[src/rtl/hdmi_fb_fetch.sv]
// Framebuffer fetch engine: reads packed 24-bit pixels over pipelined Wishbone
// and unpacks 32-bit words into the write side of the HDMI pixel FIFO.
module hdmi_fb_fetch #(
    parameter int H_PIXELS        = 640,
    parameter int V_LINES         = 480,
    parameter int MAX_OUTSTANDING = 4
) (
    input  logic        clk_i,
    input  logic        rstn_i,
    input  logic        enable_i,
    input  logic        frame_start_i,
    input  logic [31:0] base_addr_i,
    output logic        wb_cyc_o,
    output logic        wb_stb_o,
    output logic        wb_we_o,
    output logic [31:0] wb_addr_o,
    output logic [3:0]  wb_sel_o,
    input  logic [31:0] wb_data_i,
    input  logic        wb_ack_i,
    input  logic        wb_stall_i,
    input  logic        wb_err_i,
    output logic        fifo_wr_o,
    output logic [23:0] fifo_wdata_o,
    input  logic        fifo_full_i,
    output logic        busy_o,
    output logic        frame_done_o,
    output logic        err_o
);
    localparam int NPIX   = H_PIXELS * V_LINES;
    localparam int NWORDS = NPIX * 3 / 4;
    localparam int RW     = ($clog2(NWORDS) > 18) ? $clog2(NWORDS) : 18;
    localparam int PXW    = ($clog2(NPIX) > 19) ? $clog2(NPIX) : 19;
    localparam int CW     = $clog2(MAX_OUTSTANDING + 1);
    localparam int PW     = (MAX_OUTSTANDING > 1) ? $clog2(MAX_OUTSTANDING) : 1;

    typedef enum logic [1:0] {IDLE, FETCH, DRAIN} state_e;

    state_e          state_q, state_d;
    logic [31:0]     addr_q, addr_d;
    logic [RW-1:0]   req_cnt_q, req_cnt_d;
    logic [PXW-1:0]  pix_cnt_q, pix_cnt_d;
    logic [CW-1:0]   outst_q, outst_d, buf_cnt_q, buf_cnt_d;
    logic [PW-1:0]   wr_ptr_q, wr_ptr_d, rd_ptr_q, rd_ptr_d;
    logic [31:0]     buf_q [MAX_OUTSTANDING];
    logic [31:0]     buf_d [MAX_OUTSTANDING];
    logic [47:0]     acc_q, acc_d, acc_mid;
    logic [2:0]      r_q, r_d, r_mid;
    logic            fifo_wr_q, fifo_wr_d, frame_done_q, frame_done_d, err_q, err_d;
    logic [23:0]     fifo_wdata_q, fifo_wdata_d;
    logic            busy, stb, start, abort, accept, ack, emit, absorb, last_req;

    function automatic logic [PW-1:0] ptr_inc(input logic [PW-1:0] p);
        return (p == PW'(MAX_OUTSTANDING - 1)) ? '0 : p + 1'b1;
    endfunction

    always_ff @(posedge clk_i or negedge rstn_i) begin
        if (!rstn_i) state_q <= IDLE;
        else         state_q <= state_d;
    end

    always_comb begin
        state_d = state_q;
        unique case (state_q)
            IDLE:    if (start) state_d = FETCH;
            FETCH:   if (abort) state_d = IDLE;
                     else if (accept && last_req) state_d = DRAIN;
            DRAIN:   if (abort || frame_done_q) state_d = IDLE;
            default: state_d = IDLE;
        endcase
    end

    // Budget counts words in flight plus words already buffered, so an ack can
    // always be stored and the buffer never overflows.
    always_comb begin
        busy     = (state_q != IDLE);
        stb      = (state_q == FETCH) &&
                   (({1'b0, outst_q} + {1'b0, buf_cnt_q}) < (CW+1)'(MAX_OUTSTANDING));
        start    = (state_q == IDLE) && frame_start_i && enable_i;
        abort    = busy && (wb_err_i || !enable_i);
        accept   = stb && !wb_stall_i;
        ack      = busy && wb_ack_i && (outst_q != '0);
        emit     = busy && !abort && (r_q >= 3'd3) && !fifo_full_i;
        last_req = (req_cnt_q == RW'(NWORDS - 1));
        wb_stb_o = stb;
        wb_cyc_o = stb || (outst_q != '0);
        busy_o   = busy;
    end

    always_comb begin
        addr_d       = addr_q;
        req_cnt_d    = req_cnt_q;
        pix_cnt_d    = pix_cnt_q;
        outst_d      = outst_q;
        buf_cnt_d    = buf_cnt_q;
        wr_ptr_d     = wr_ptr_q;
        rd_ptr_d     = rd_ptr_q;
        buf_d        = buf_q;
        acc_d        = acc_q;
        r_d          = r_q;
        err_d        = err_q;
        fifo_wr_d    = 1'b0;
        frame_done_d = 1'b0;
        fifo_wdata_d = fifo_wdata_q;
        r_mid        = r_q;
        acc_mid      = acc_q;
        absorb       = 1'b0;
        if (start) begin
            addr_d    = base_addr_i;
            req_cnt_d = '0;
            pix_cnt_d = '0;
            err_d     = 1'b0;
            outst_d   = '0;
            buf_cnt_d = '0;
            wr_ptr_d  = '0;
            rd_ptr_d  = '0;
            acc_d     = '0;
            r_d       = '0;
        end else if (abort) begin
            if (wb_err_i) err_d = 1'b1;
            outst_d   = '0;
            buf_cnt_d = '0;
            wr_ptr_d  = '0;
            rd_ptr_d  = '0;
            acc_d     = '0;
            r_d       = '0;
        end else if (busy) begin
            if (accept) begin
                addr_d    = addr_q + 32'd4;
                req_cnt_d = req_cnt_q + 1'b1;
            end
            if (ack) begin
                buf_d[wr_ptr_q] = wb_data_i;
                wr_ptr_d        = ptr_inc(wr_ptr_q);
            end
            if (emit) begin
                fifo_wr_d    = 1'b1;
                fifo_wdata_d = acc_q[23:0];
                frame_done_d = (pix_cnt_q == PXW'(NPIX - 1));
                pix_cnt_d    = pix_cnt_q + 1'b1;
                r_mid        = r_q - 3'd3;
                acc_mid      = acc_q >> 24;
            end
            // Absorb after the emit shift so both can happen in one cycle.
            absorb = (buf_cnt_q != '0) && (r_mid <= 3'd2);
            acc_d  = acc_mid;
            r_d    = r_mid;
            if (absorb) begin
                acc_d    = acc_mid | ({16'h0, buf_q[rd_ptr_q]} << {r_mid, 3'b000});
                r_d      = r_mid + 3'd4;
                rd_ptr_d = ptr_inc(rd_ptr_q);
            end
            outst_d   = outst_q + CW'(accept) - CW'(ack);
            buf_cnt_d = buf_cnt_q + CW'(ack) - CW'(absorb);
        end
    end

    always_ff @(posedge clk_i or negedge rstn_i) begin
        if (!rstn_i) begin
            addr_q       <= '0;
            req_cnt_q    <= '0;
            pix_cnt_q    <= '0;
            outst_q      <= '0;
            buf_cnt_q    <= '0;
            wr_ptr_q     <= '0;
            rd_ptr_q     <= '0;
            for (int i = 0; i < MAX_OUTSTANDING; i++) buf_q[i] <= '0;
            acc_q        <= '0;
            r_q          <= '0;
            err_q        <= 1'b0;
            fifo_wr_q    <= 1'b0;
            frame_done_q <= 1'b0;
            fifo_wdata_q <= '0;
        end else begin
            addr_q       <= addr_d;
            req_cnt_q    <= req_cnt_d;
            pix_cnt_q    <= pix_cnt_d;
            outst_q      <= outst_d;
            buf_cnt_q    <= buf_cnt_d;
            wr_ptr_q     <= wr_ptr_d;
            rd_ptr_q     <= rd_ptr_d;
            buf_q        <= buf_d;
            acc_q        <= acc_d;
            r_q          <= r_d;
            err_q        <= err_d;
            fifo_wr_q    <= fifo_wr_d;
            frame_done_q <= frame_done_d;
            fifo_wdata_q <= fifo_wdata_d;
        end
    end

    assign wb_we_o      = 1'b0;
    assign wb_sel_o     = 4'hF;
    assign wb_addr_o    = addr_q;
    assign fifo_wr_o    = fifo_wr_q;
    assign fifo_wdata_o = fifo_wdata_q;
    assign frame_done_o = frame_done_q;
    assign err_o        = err_q;
endmodule

[config.mk]
export PLATFORM = asap7
export DESIGN_NAME = hdmi_fb_fetch
export DESIGN_NICKNAME = d
export VERILOG_FILES = /design/src/rtl/hdmi_fb_fetch.sv
export SDC_FILE = /design/constraint.sdc
export NUM_CORES = 1
export LEC_CHECK = 0
export BUFFER_PORTS_ARGS = -buffer_cell BUFx4_ASAP7_75t_R
export CORE_MARGIN = 2
export CORE_UTILIZATION = 50
export CORNER = TC
export DETAILED_ROUTE_END_ITERATION = 12
export PLACE_DENSITY = 0.7
export SYNTH_ARGS = -nofsm -noshare
export SYNTH_HDL_FRONTEND = slang
export SYNTH_SLANG_ARGS = --single-unit
export TNS_END_PERCENT = 5
[constraint.sdc]
# times in ps, capacitances in fF
create_clock -name clk_i -period 1000 [get_ports clk_i]
set_input_delay 0 -clock clk_i [delete_from_list [all_inputs] [get_ports clk_i]]
set_output_delay 0 -clock clk_i [all_outputs]
set_load 10 [all_outputs]
==> results of run 1 <==
power by group through the flow:
stage	registers [W]	logic [W]	clock network (W)
6_report	0.000350	0.000316	0.000290
5_1_grt	0.000352	0.000330	0.000304
4_1_cts	0.000350	0.000313	0.000293
3_5_place_dp	0.000355	0.000281	0
3_3_place_gp	0.000354	0.000279	0
2_1_floorplan	0.000349	0.000220	0
timing repair:
action,CTS,global route
setup buffers,0,0
endpoints found under the setup margin,0,0
hold buffers,352,1
hold endpoints to repair,322,42
worst min path at each step:
stage                                from  slack (ps)       endpoint
after floorplan                    rstn_i         -21       acc_q[0]
after global placement             rstn_i          23   frame_done_o
after detailed placement           rstn_i          21   frame_done_o
after CTS                          rstn_i           1   frame_done_o
after global routing      base_addr_i[12]         0.7  wb_addr_o[12]
final                       frame_start_i           8     outst_q[1]
sequential cells by signal, summed over array words and instances, names as in the netlist, 2 cells and up:
register,flops
buf_q,128
acc_q,48
wb_addr_o,32
fifo_wdata_o,24
pix_cnt_q,19
req_cnt_q,18
buf_cnt_q,3
outst_q,3
r_q,3
rd_ptr_q,2
state_q,2
wr_ptr_q,2
per-layer routing:
layer	GRT usage (%)	part of all wire, %	up-vias
M7	0	0	-
M3	19.6	50	1121
M6	0	0	0
M4	2.57	11	180
M5	2.39	4.1	0
M2	22.0	36	9412
M1	-	-	6461
worst max-delay path: stages (launching register included):
cell,delay (ps)
DFFASRHQNx1,72
AND2x2,39
INVx2,37
AND3x1,75
AND2x2,41
AND3x1,94
BUFx3,94
NOR2x1,26
AO21x1,26
BUFx2,19
layout make-up:
cell class | count | area share [%]
Timing Repair Buffer | 497 | 14.6
Clock inverter | 1 | 0.0260
Inverter | 196 | 3.06
Multi-Input combinational cell | 971 | 34.2
Clock buffer | 61 | 3.25
Tap cell | 154 | 1.60
Tie cell | 292 | 4.55
Sequential cell | 287 | 38.8
cells by family after synthesis:
group	share of synthesized area, %
AOI/OAI and AO/OA	22.2
xor gates and xnor gates	1.24
and+or+nand+nor	19.8
DFF	49.1
other	0.0395
buffers and inverters	7.60
layout by cell type, fill, tap and decap left out, types with 2 or more instances in the layout:
cell / instances
OR4x1: 21
DFFASRHQNx1: 287
TIEHIx1: 291
BUFx8: 45
AND2x2: 39
INVx2: 2
OR2x2: 30
AO222x2: 9
AOI21x1: 9
BUFx2: 364
BUFx10: 2
OA21x2: 35
AO22x1: 19
AND4x1: 7
AOI22x1: 2
AO221x1: 17
XOR2x2: 9
NOR2x1: 191
INVx1: 194
OAI22x1: 19
XNOR2x2: 7
AO21x1: 221
BUFx3: 8
OA33x2: 5
AND3x1: 40
OR3x1: 50
OA22x2: 4
NAND2x1: 101
BUFx4: 137
AO32x1: 46
OA211x2: 52
OR5x1: 12
OAI21x1: 22
stage by stage:
step           utilization, %  std cells  power (W)
3_5_place_dp             56.3       2043   0.000636
3_3_place_gp             56.3       2043   0.000634
2_1_floorplan               -       1858   0.000569
6_report                 64.4       2459   0.000956
4_1_cts                  64.3       2457   0.000955
5_1_grt                  64.4       2459   0.000986
==> flow_metrics.py, run 1 <==
metrics = {
    "flow_run": {
        "drv_cap": 0,
    },
    "detailed_routing": {
        "wl_m4_um": 533,
        "first_pass_iters": 4,
        "drtAntennaViolNets": 0,
        "drt_wl_total_um": 5030,
        "drcViolationCount": 0,
        "num_vias": 17200,
        "wl_m2_um": 1800,
        "drtIter0Drc": 437,
        "wl_m3_um": 2500,
        "wl_per_cell_um": 2.05,
        "vias_per_cell": 6.98,
    },
    "critical_path": {
        "cp-start-kind": "flop",
        "r2r_end": "buf_q[57]",
        "endpoint_kind": "flop",
        "cp.arrival_ps": 646,
        "r2r_slack_ps": 446,
        "reg2regPathDepth": 9,
        "r2r-start": "state_q[0]",
        "cp.required_ps": 1092,
        "cp_max_fo": 46,
        "cp-endpoint": "buf_q[57]",
        "crit_type": "reg2reg",
        "cp-startpoint": "state_q[0]",
    },
    "floorplan": {
        "rows": 77,
        "coreArea_um2": 436,
        "io_pins": 139,
        "die_area_um2": 628,
        "start_util_pct": 50.9,
        "die-width_um": 25.1,
        "chipHeight_um": 25.1,
    },
    "logic_synthesis": {
        "synthFlopType": "DFFASRHQNx1",
        "synth_top_area_cell": "DFFASRHQNx1",
        "synthDistinctLibCells": 36,
        "postSynthCellCount": 1568,
        "async_flop_share_pct": 100,
        "synth-seq-cells": 287,
        "yosys.cell_count.top_type": "DFFASRHQNx1",
        "yosysWarnings": 1,
        "synth_common_cells": "DFFASRHQNx1, AO21x1, INVx1",
        "yosysSeqAreaShare_pct": 49.1,
        "synth_area_um2": 222,
        "syn_avg_cell_area_um2": 0.141,
        "yosysTopAreaCellShare_pct": 49.1,
        "synth.area.top_cells": "DFFASRHQNx1, AO21x1, NOR2x1",
    },
    "global_route": {
        "grt_pass1_vias": 15600,
        "grt_max_degree": 165,
        "grt_usage_pct": 9.51,
        "grt_overflow": 0,
        "grt_pass1_wl_um": 7910,
    },
    "timing": {
        "final.setup_skew_ps": 7.52,
        "rsz0062_at_grt": "no",
        "fin_ws_ps": 446,
        "finalSetupTns_ps": 0,
        "holdWs_ps": 7.55,
        "finalCriticalPeriod_ps": 554,
        "maxSlewViolCount": 37,
        "slew_headroom_pct": -5.93,
        "hold_viol": 0,
        "setup_viol": 0,
        "tightestPinTransition_ps": 339,
        "clock.fmax_ghz": 1.81,
        "min_period_over_period_pct": 55.4,
    },
    "outcome": {
        "status": "complete, but fails checks",
        "violations": "slew limit",
    },
    "final_layout": {
        "diodes": 0,
        "fill_cells": 2314,
        "seq_area_um2": 109,
        "finalInstanceArea_um2": 281,
        "num-nets-final": 2354,
        "syn_to_final_growth_pct": 26.7,
        "multiInputGateArea_um2": 95.9,
        "drive_above_1_share_pct": 32.6,
    },
    "power": {
        "p_per_area_nw_per_um2": 3410,
        "power.switching_w": 0.000330,
        "p_seq_share_pct": 36.6,
        "p_clk_share_pct": 30.3,
        "p_sw_share_pct": 34.5,
        "p_comb_share_pct": 33.1,
        "p_leak_nw": 216,
        "ir_drop_mv": 1.46,
        "intPower_w": 0.000626,
    },
    "placement": {
        "dp_slack_ps": 470,
        "dpl_cell_area_um2": 245,
        "gp_congestion": 0.561,
        "port_buffers": 133,
        "hpwl_um": 3150,
    },
    "cts": {
        "cts.clk_slew.worst_paths_ps": 14,
        "clockBufferDepth": 3,
        "cts_sinks": 287,
        "htreeDepth": 2,
        "clock_latency_ps": 100,
        "cts_root_buffer": "BUFx4",
        "cts_tree": "done",
        "cts_made_buffers": 37,
    },
    "min_path": {
        "hold_path_class": "in2reg",
        "holdPathStages": 6,
    },
}
(Power assumes the default switching activity.)
==> inputs of run 2 (changes only) <==
--- a/config.mk
+++ b/config.mk
@@ -10,7 +10,7 @@
 export CORE_UTILIZATION = 50
 export CORNER = TC
 export DETAILED_ROUTE_END_ITERATION = 12
-export PLACE_DENSITY = 0.7
+export PLACE_DENSITY = 0.73
 export SYNTH_ARGS = -nofsm -noshare
 export SYNTH_HDL_FRONTEND = slang
 export SYNTH_SLANG_ARGS = --single-unit
==> constraint.sdc (replaced) <==
# times in ps, capacitances in fF
create_clock -name clk_i -period 458 [get_ports clk_i]
set_input_delay 0 -clock clk_i [delete_from_list [all_inputs] [get_ports clk_i]]
set_output_delay 0 -clock clk_i [all_outputs]
set_load 10 [all_outputs]
==> flow_metrics.py, run 2 (synthesis gave the netlist of run 1 again) <==
metrics = {
    "outcome": {
        "status": "finished clean",
    },
    "critical_path": {
        "crit_slowest_cell": "DFFASRHQNx1",
        "slowest_delay_ps": 72,
        "cpMostUsedCell": "AND2x2",
        "cp.required_ps": 549,
        "crit_chain": "AND2x2 -> INVx2 -> AND4x1 -> AND2x2 -> AO22x1 -> NOR2x1 -> AO221x1 -> AO222x2",
        "r2r_end": "acc_q[22]",
        "r2r_slack_ps": 28,
        "cp.arrival_ps": 521,
        "r2r-start": "state_q[0]",
        "reg2regPathDepth": 8,
        "cp-start-kind": "flop",
        "cp_top_family": "simple AND/OR/NAND/NOR gates",
        "worstPathBufferInverterCount": 1,
        "endpoint_kind": "flop",
        "crit_type": "reg2reg",
        "cp_max_fo": 18,
    },
    "placement": {
        "dp_cells": 2072,
        "gp_congestion": 0.564,
        "port_buffers": 133,
        "hpwl_um": 3310,
    },
    "timing": {
        "setup_viol": 0,
        "finalCriticalPeriod_ps": 430,
        "min_period_over_period_pct": 94.0,
        "tightestPinTransition_ps": 303,
        "finalSetupTns_ps": 0,
        "holdWs_ps": 7.15,
        "rsz0062_at_grt": "no",
        "clock.fmax_ghz": 2.32,
        "final.setup_skew_ps": 8.14,
        "slew_headroom_pct": 5.28,
        "maxSlewViolCount": 0,
        "hold_viol": 0,
    },
    "detailed_routing": {
        "vias_per_cell": 7.02,
        "num_vias": 17400,
        "wl_m2_um": 1780,
        "drt_wl_total_um": 5100,
        "drtAntennaViolNets": 0,
        "wl_m3_um": 2540,
        "drtIter0Drc": 466,
        "wl_m4_um": 597,
        "drcViolationCount": 0,
        "first_pass_iters": 4,
        "wl_per_cell_um": 2.06,
    },
    "min_path": {
        "holdPathStages": 5,
        "min_delay_worst_endpoint": "req_cnt_q[0]",
        "hold_path_class": "in2reg",
        "min-delay-start": "wb_stall_i",
    },
    "global_route": {
        "grt_pass1_vias": 15800,
        "grt_overflow": 0,
        "grt_max_degree": 100,
        "grt_usage_pct": 9.68,
        "grt_pass1_wl_um": 8040,
    },
    "floorplan": {
        "start_util_pct": 50.9,
        "die-width_um": 25.1,
        "io_pins": 139,
        "coreArea_um2": 436,
        "rows": 77,
        "die_area_um2": 628,
        "chipHeight_um": 25.1,
    },
    "final_layout": {
        "drive_above_1_share_pct": 33.3,
        "diodes": 0,
        "fill_cells": 2183,
        "largest_reg_flops": 128,
        "mostFrequentLayoutCells": "BUFx2, TIEHIx1, DFFASRHQNx1, AO21x1, INVx1",
        "num-nets-final": 2384,
        "fin_cells": 2483,
        "top_register": "buf_q",
        "postLayoutCoreUtil_pct": 64.9,
        "final_common_cell": "BUFx2",
        "syn_to_final_growth_pct": 27.6,
    },
    "cts": {
        "clockBufferDepth": 3,
        "cts_sinks": 287,
        "postCtsHoldBufs": 351,
        "cts_root_buffer": "BUFx4",
        "cts_made_buffers": 36,
        "cts.clk_slew.worst_paths_ps": 15,
        "cts_tree": "done",
        "cts_setup_buffers": 0,
        "clock_latency_ps": 100,
        "htreeDepth": 2,
    },
    "power": {
        "p_comb_share_pct": 34.0,
        "p_per_area_nw_per_um2": 7270,
        "intPower_w": 0.00134,
        "ir_drop_mv": 3.02,
        "p_leak_nw": 222,
        "p_seq_share_pct": 37.1,
        "power.switching_w": 0.000718,
        "p_clk_share_pct": 28.8,
        "p_sw_share_pct": 34.9,
        "p_total_w": 0.00206,
    },
    "flow_run": {
        "drv_cap": 0,
    },
}
[run 2: changes by cell type in the layout (fill, tap and decap cells not counted), sizes merged]
cell	previous run	this run
BUF	558	582
[run 2: layout make-up]
cell class,count,area [um^2],area share [%]
Timing Repair Buffer,528,44.0,15.6
Multi-Input combinational cell,971,95.9,33.9
Inverter,196,8.60,3.04
Clock inverter,1,0.0729,0.0258
Sequential cell,287,109,38.5
Clock buffer,54,8.15,2.88
Tap cell,154,4.49,1.59
Tie cell,292,12.8,4.52
[run 2: worst max-delay path by stage]
stage	from	endpoint	slack [ps]	cells after the start
after floorplan	r_q[1]	pix_cnt_q[18]	56	8
after global placement	r_q[1]	pix_cnt_q[8]	49	8
after detailed placement	state_q[0]	acc_q[22]	39	8
after CTS	state_q[0]	acc_q[22]	34	8
after global routing	state_q[0]	acc_q[22]	19	8
final	state_q[0]	acc_q[22]	28	8
[run 2: power groups by stage]
stage | Sequential, W | Combinational, W | Clock (W)
detailed placement | 0.000776 | 0.000616 | 0
CTS | 0.000763 | 0.000695 | 0.000598
global placement | 0.000773 | 0.000613 | 0
finish | 0.000764 | 0.000700 | 0.000593
floorplan | 0.000762 | 0.000481 | 0
global route | 0.000768 | 0.000730 | 0.000625
[run 2: tightest hold or removal path, delay by kind of cell]
family | cells | cell delay, ps
AND/OR/NAND/NOR | 2 | 63
buffers and inverters | 2 | 35
AO/OA/AOI/OAI | 1 | 17
[run 2: stage by stage]
stage               setup slack [ps]  cell area, um^2
global route                    19.5              283
CTS                             33.8              282
floorplan                       55.8              234
global placement                48.8              249
detailed placement              38.5              249
finish                          27.5              283
[run 2: routing by layer]
layer,track usage [%],vias to the layer above,share of wire [%]
M4,2.30,178,12
M2,23.0,9482,35
M7,0,-,0
M3,19.9,1249,50
M5,2.09,0,3.7
M1,-,6515,-
M6,0,0,0
==> inputs of run 3 (changes only) <==
--- a/config.mk
+++ b/config.mk
@@ -7,10 +7,10 @@
 export LEC_CHECK = 0
 export BUFFER_PORTS_ARGS = -buffer_cell BUFx4_ASAP7_75t_R
 export CORE_MARGIN = 2
-export CORE_UTILIZATION = 50
+export CORE_UTILIZATION = 45
 export CORNER = TC
 export DETAILED_ROUTE_END_ITERATION = 12
-export PLACE_DENSITY = 0.73
+export PLACE_DENSITY = 0.67
 export SYNTH_ARGS = -nofsm -noshare
 export SYNTH_HDL_FRONTEND = slang
 export SYNTH_SLANG_ARGS = --single-unit
==> flow_metrics.py, run 3 (synthesis gave the netlist of run 1 again) <==
metrics = {
    "placement": {
        "gp_congestion": 0.558,
        "port_buffers": 133,
        "hpwl_um": 3330,
    },
    "final_layout": {
        "drive_above_1_share_pct": 30.3,
        "diodes": 0,
        "top_register": "buf_q",
        "final_common_cell": "TIEHIx1",
        "mostFrequentLayoutCells": "TIEHIx1, BUFx2, DFFASRHQNx1, AO21x1, INVx1",
        "num-nets-final": 2290,
        "largest_reg_flops": 128,
        "syn_to_final_growth_pct": 24.9,
    },
    "detailed_routing": {
        "wl_per_cell_um": 2.11,
        "num_vias": 16700,
        "drtIter0Drc": 415,
        "wl_m4_um": 466,
        "first_pass_iters": 4,
        "wl_m3_um": 2600,
        "wl_m2_um": 1810,
        "drcViolationCount": 0,
        "vias_per_cell": 7.00,
        "drt_wl_total_um": 5050,
        "dr.max_layer_used": "M5",
        "drtAntennaViolNets": 0,
    },
    "power": {
        "p_leak_nw": 216,
        "p_total_w": 0.00205,
        "p_per_area_nw_per_um2": 7410,
        "ir_drop_mv": 4.10,
    },
    "min_path": {
        "hold_path_class": "in2async",
    },
    "critical_path": {
        "slowest_delay_ps": 72,
        "crit_slowest_cell": "DFFASRHQNx1",
        "endpoint_kind": "flop",
        "crit_type": "reg2reg",
        "worstPathBufferInverterCount": 1,
        "cp.required_ps": 536,
        "cp.arrival_ps": 501,
        "crit_chain": "AND2x2 -> INVx2 -> AND4x1 -> AND2x2 -> AO22x1 -> NOR2x1 -> AO221x1 -> AO222x2",
        "cpMostUsedCell": "AND2x2",
        "cp-start-kind": "flop",
        "cp_top_family": "simple AND/OR/NAND/NOR gates",
        "cp_max_fo": 16,
    },
    "timing": {
        "hold_viol": 1,
        "setup_viol": 0,
        "rsz0062_at_grt": "no",
        "holdWs_ps": -1.81,
        "tightestPinTransition_ps": 257,
        "finalSetupTns_ps": 0,
        "finalCriticalPeriod_ps": 423,
        "final.setup_skew_ps": 8.14,
        "min_period_over_period_pct": 92.3,
        "clock.fmax_ghz": 2.37,
        "maxSlewViolCount": 0,
        "slew_headroom_pct": 19.8,
    },
    "cts": {
        "clock_latency_ps": 89,
        "cts_tree": "done",
        "cts_made_buffers": 18,
        "postCtsHoldBufs": 286,
        "cts_sinks": 287,
        "cts_setup_buffers": 0,
        "cts.clk_slew.worst_paths_ps": 17,
        "clockBufferDepth": 3,
        "cts_root_buffer": "BUFx8",
        "cts_resized": 0,
        "htreeDepth": 1,
    },
    "floorplan": {
        "die_area_um2": 686,
        "start_util_pct": 45.9,
        "rows": 81,
        "io_pins": 139,
        "chipHeight_um": 26.2,
        "coreArea_um2": 483,
        "die-width_um": 26.2,
    },
    "outcome": {
        "status": "complete, but fails checks",
        "violations": "hold timing",
    },
    "global_route": {
        "grt_pass1_vias": 15500,
        "grt_usage_pct": 8.69,
        "grt_overflow": 0,
        "grt_pass1_wl_um": 7910,
        "grt_max_degree": 115,
    },
    "flow_run": {
        "drv_cap": 0,
    },
}
run 3: cell count changes in the layout (fill, tap and decap cells not counted), sizes merged:
cell	previous run	this run
BUF	582	482
CKINVDC	0	1
run 3: worst paths after layout:
kind / endpoint / cells after the start / slack (ps) / startpoint
max in group asynchronous: buf_q[5] / 7 / 258 / rstn_i
min in group clk_i: req_cnt_q[2] / 6 / 5 / wb_stall_i
worst max register to register: acc_q[22] / 8 / 35 / state_q[0]
worst max-delay path: acc_q[22] / 8 / 35 / state_q[0]
worst min register to register: acc_q[44] / 1 / 59 / acc_q[44]
worst min-delay path: pix_cnt_q[1] / 6 / -2 / rstn_i
run 3: cell type report:
class	instances	area [um^2]
Timing Repair Buffer	452	38.1
Tie cell	292	12.8
Tap cell	162	4.72
Inverter	196	8.60
Clock inverter	2	0.481
Multi-Input combinational cell	971	95.9
Fill cell	2518	206
Sequential cell	287	109
Clock buffer	30	7.46
run 3: layer usage:
metal	vias up	GRT usage (%)
M1	6323	-
M7	-	0
M2	9293	19.7
M4	140	1.55
M3	978	19.1
M6	0	0
M5	0	1.68
run 3: worst min-delay path, stage by stage:
cell	delay [ps]
BUFx2	13
BUFx2	15
BUFx2	15
BUFx2	16
BUFx8	21
BUFx6f	43
run 3: per-stage QoR:
step	instances	area, um^2	hold slack, ps	worst slack (ps)	utilization, %
finish	2392	277	-1.81	35.4	57.3
global route	2392	277	1.55	29.0	57.3
CTS	2391	277	1.06	39.7	57.3
detailed placement	2073	248	12.9	45.0	51.3
global placement	2073	248	12.8	50.0	51.3
floorplan	1858	234	-21.2	55.8	-
run 3: where the power goes:
part	internal (W)	leakage [nW]	switching [W]	total (W)
logic	0.000299	155	0.000379	0.000679
clock network	0.000341	11.8	0.000269	0.000611
registers	0.000687	49.7	0.0000746	0.000762
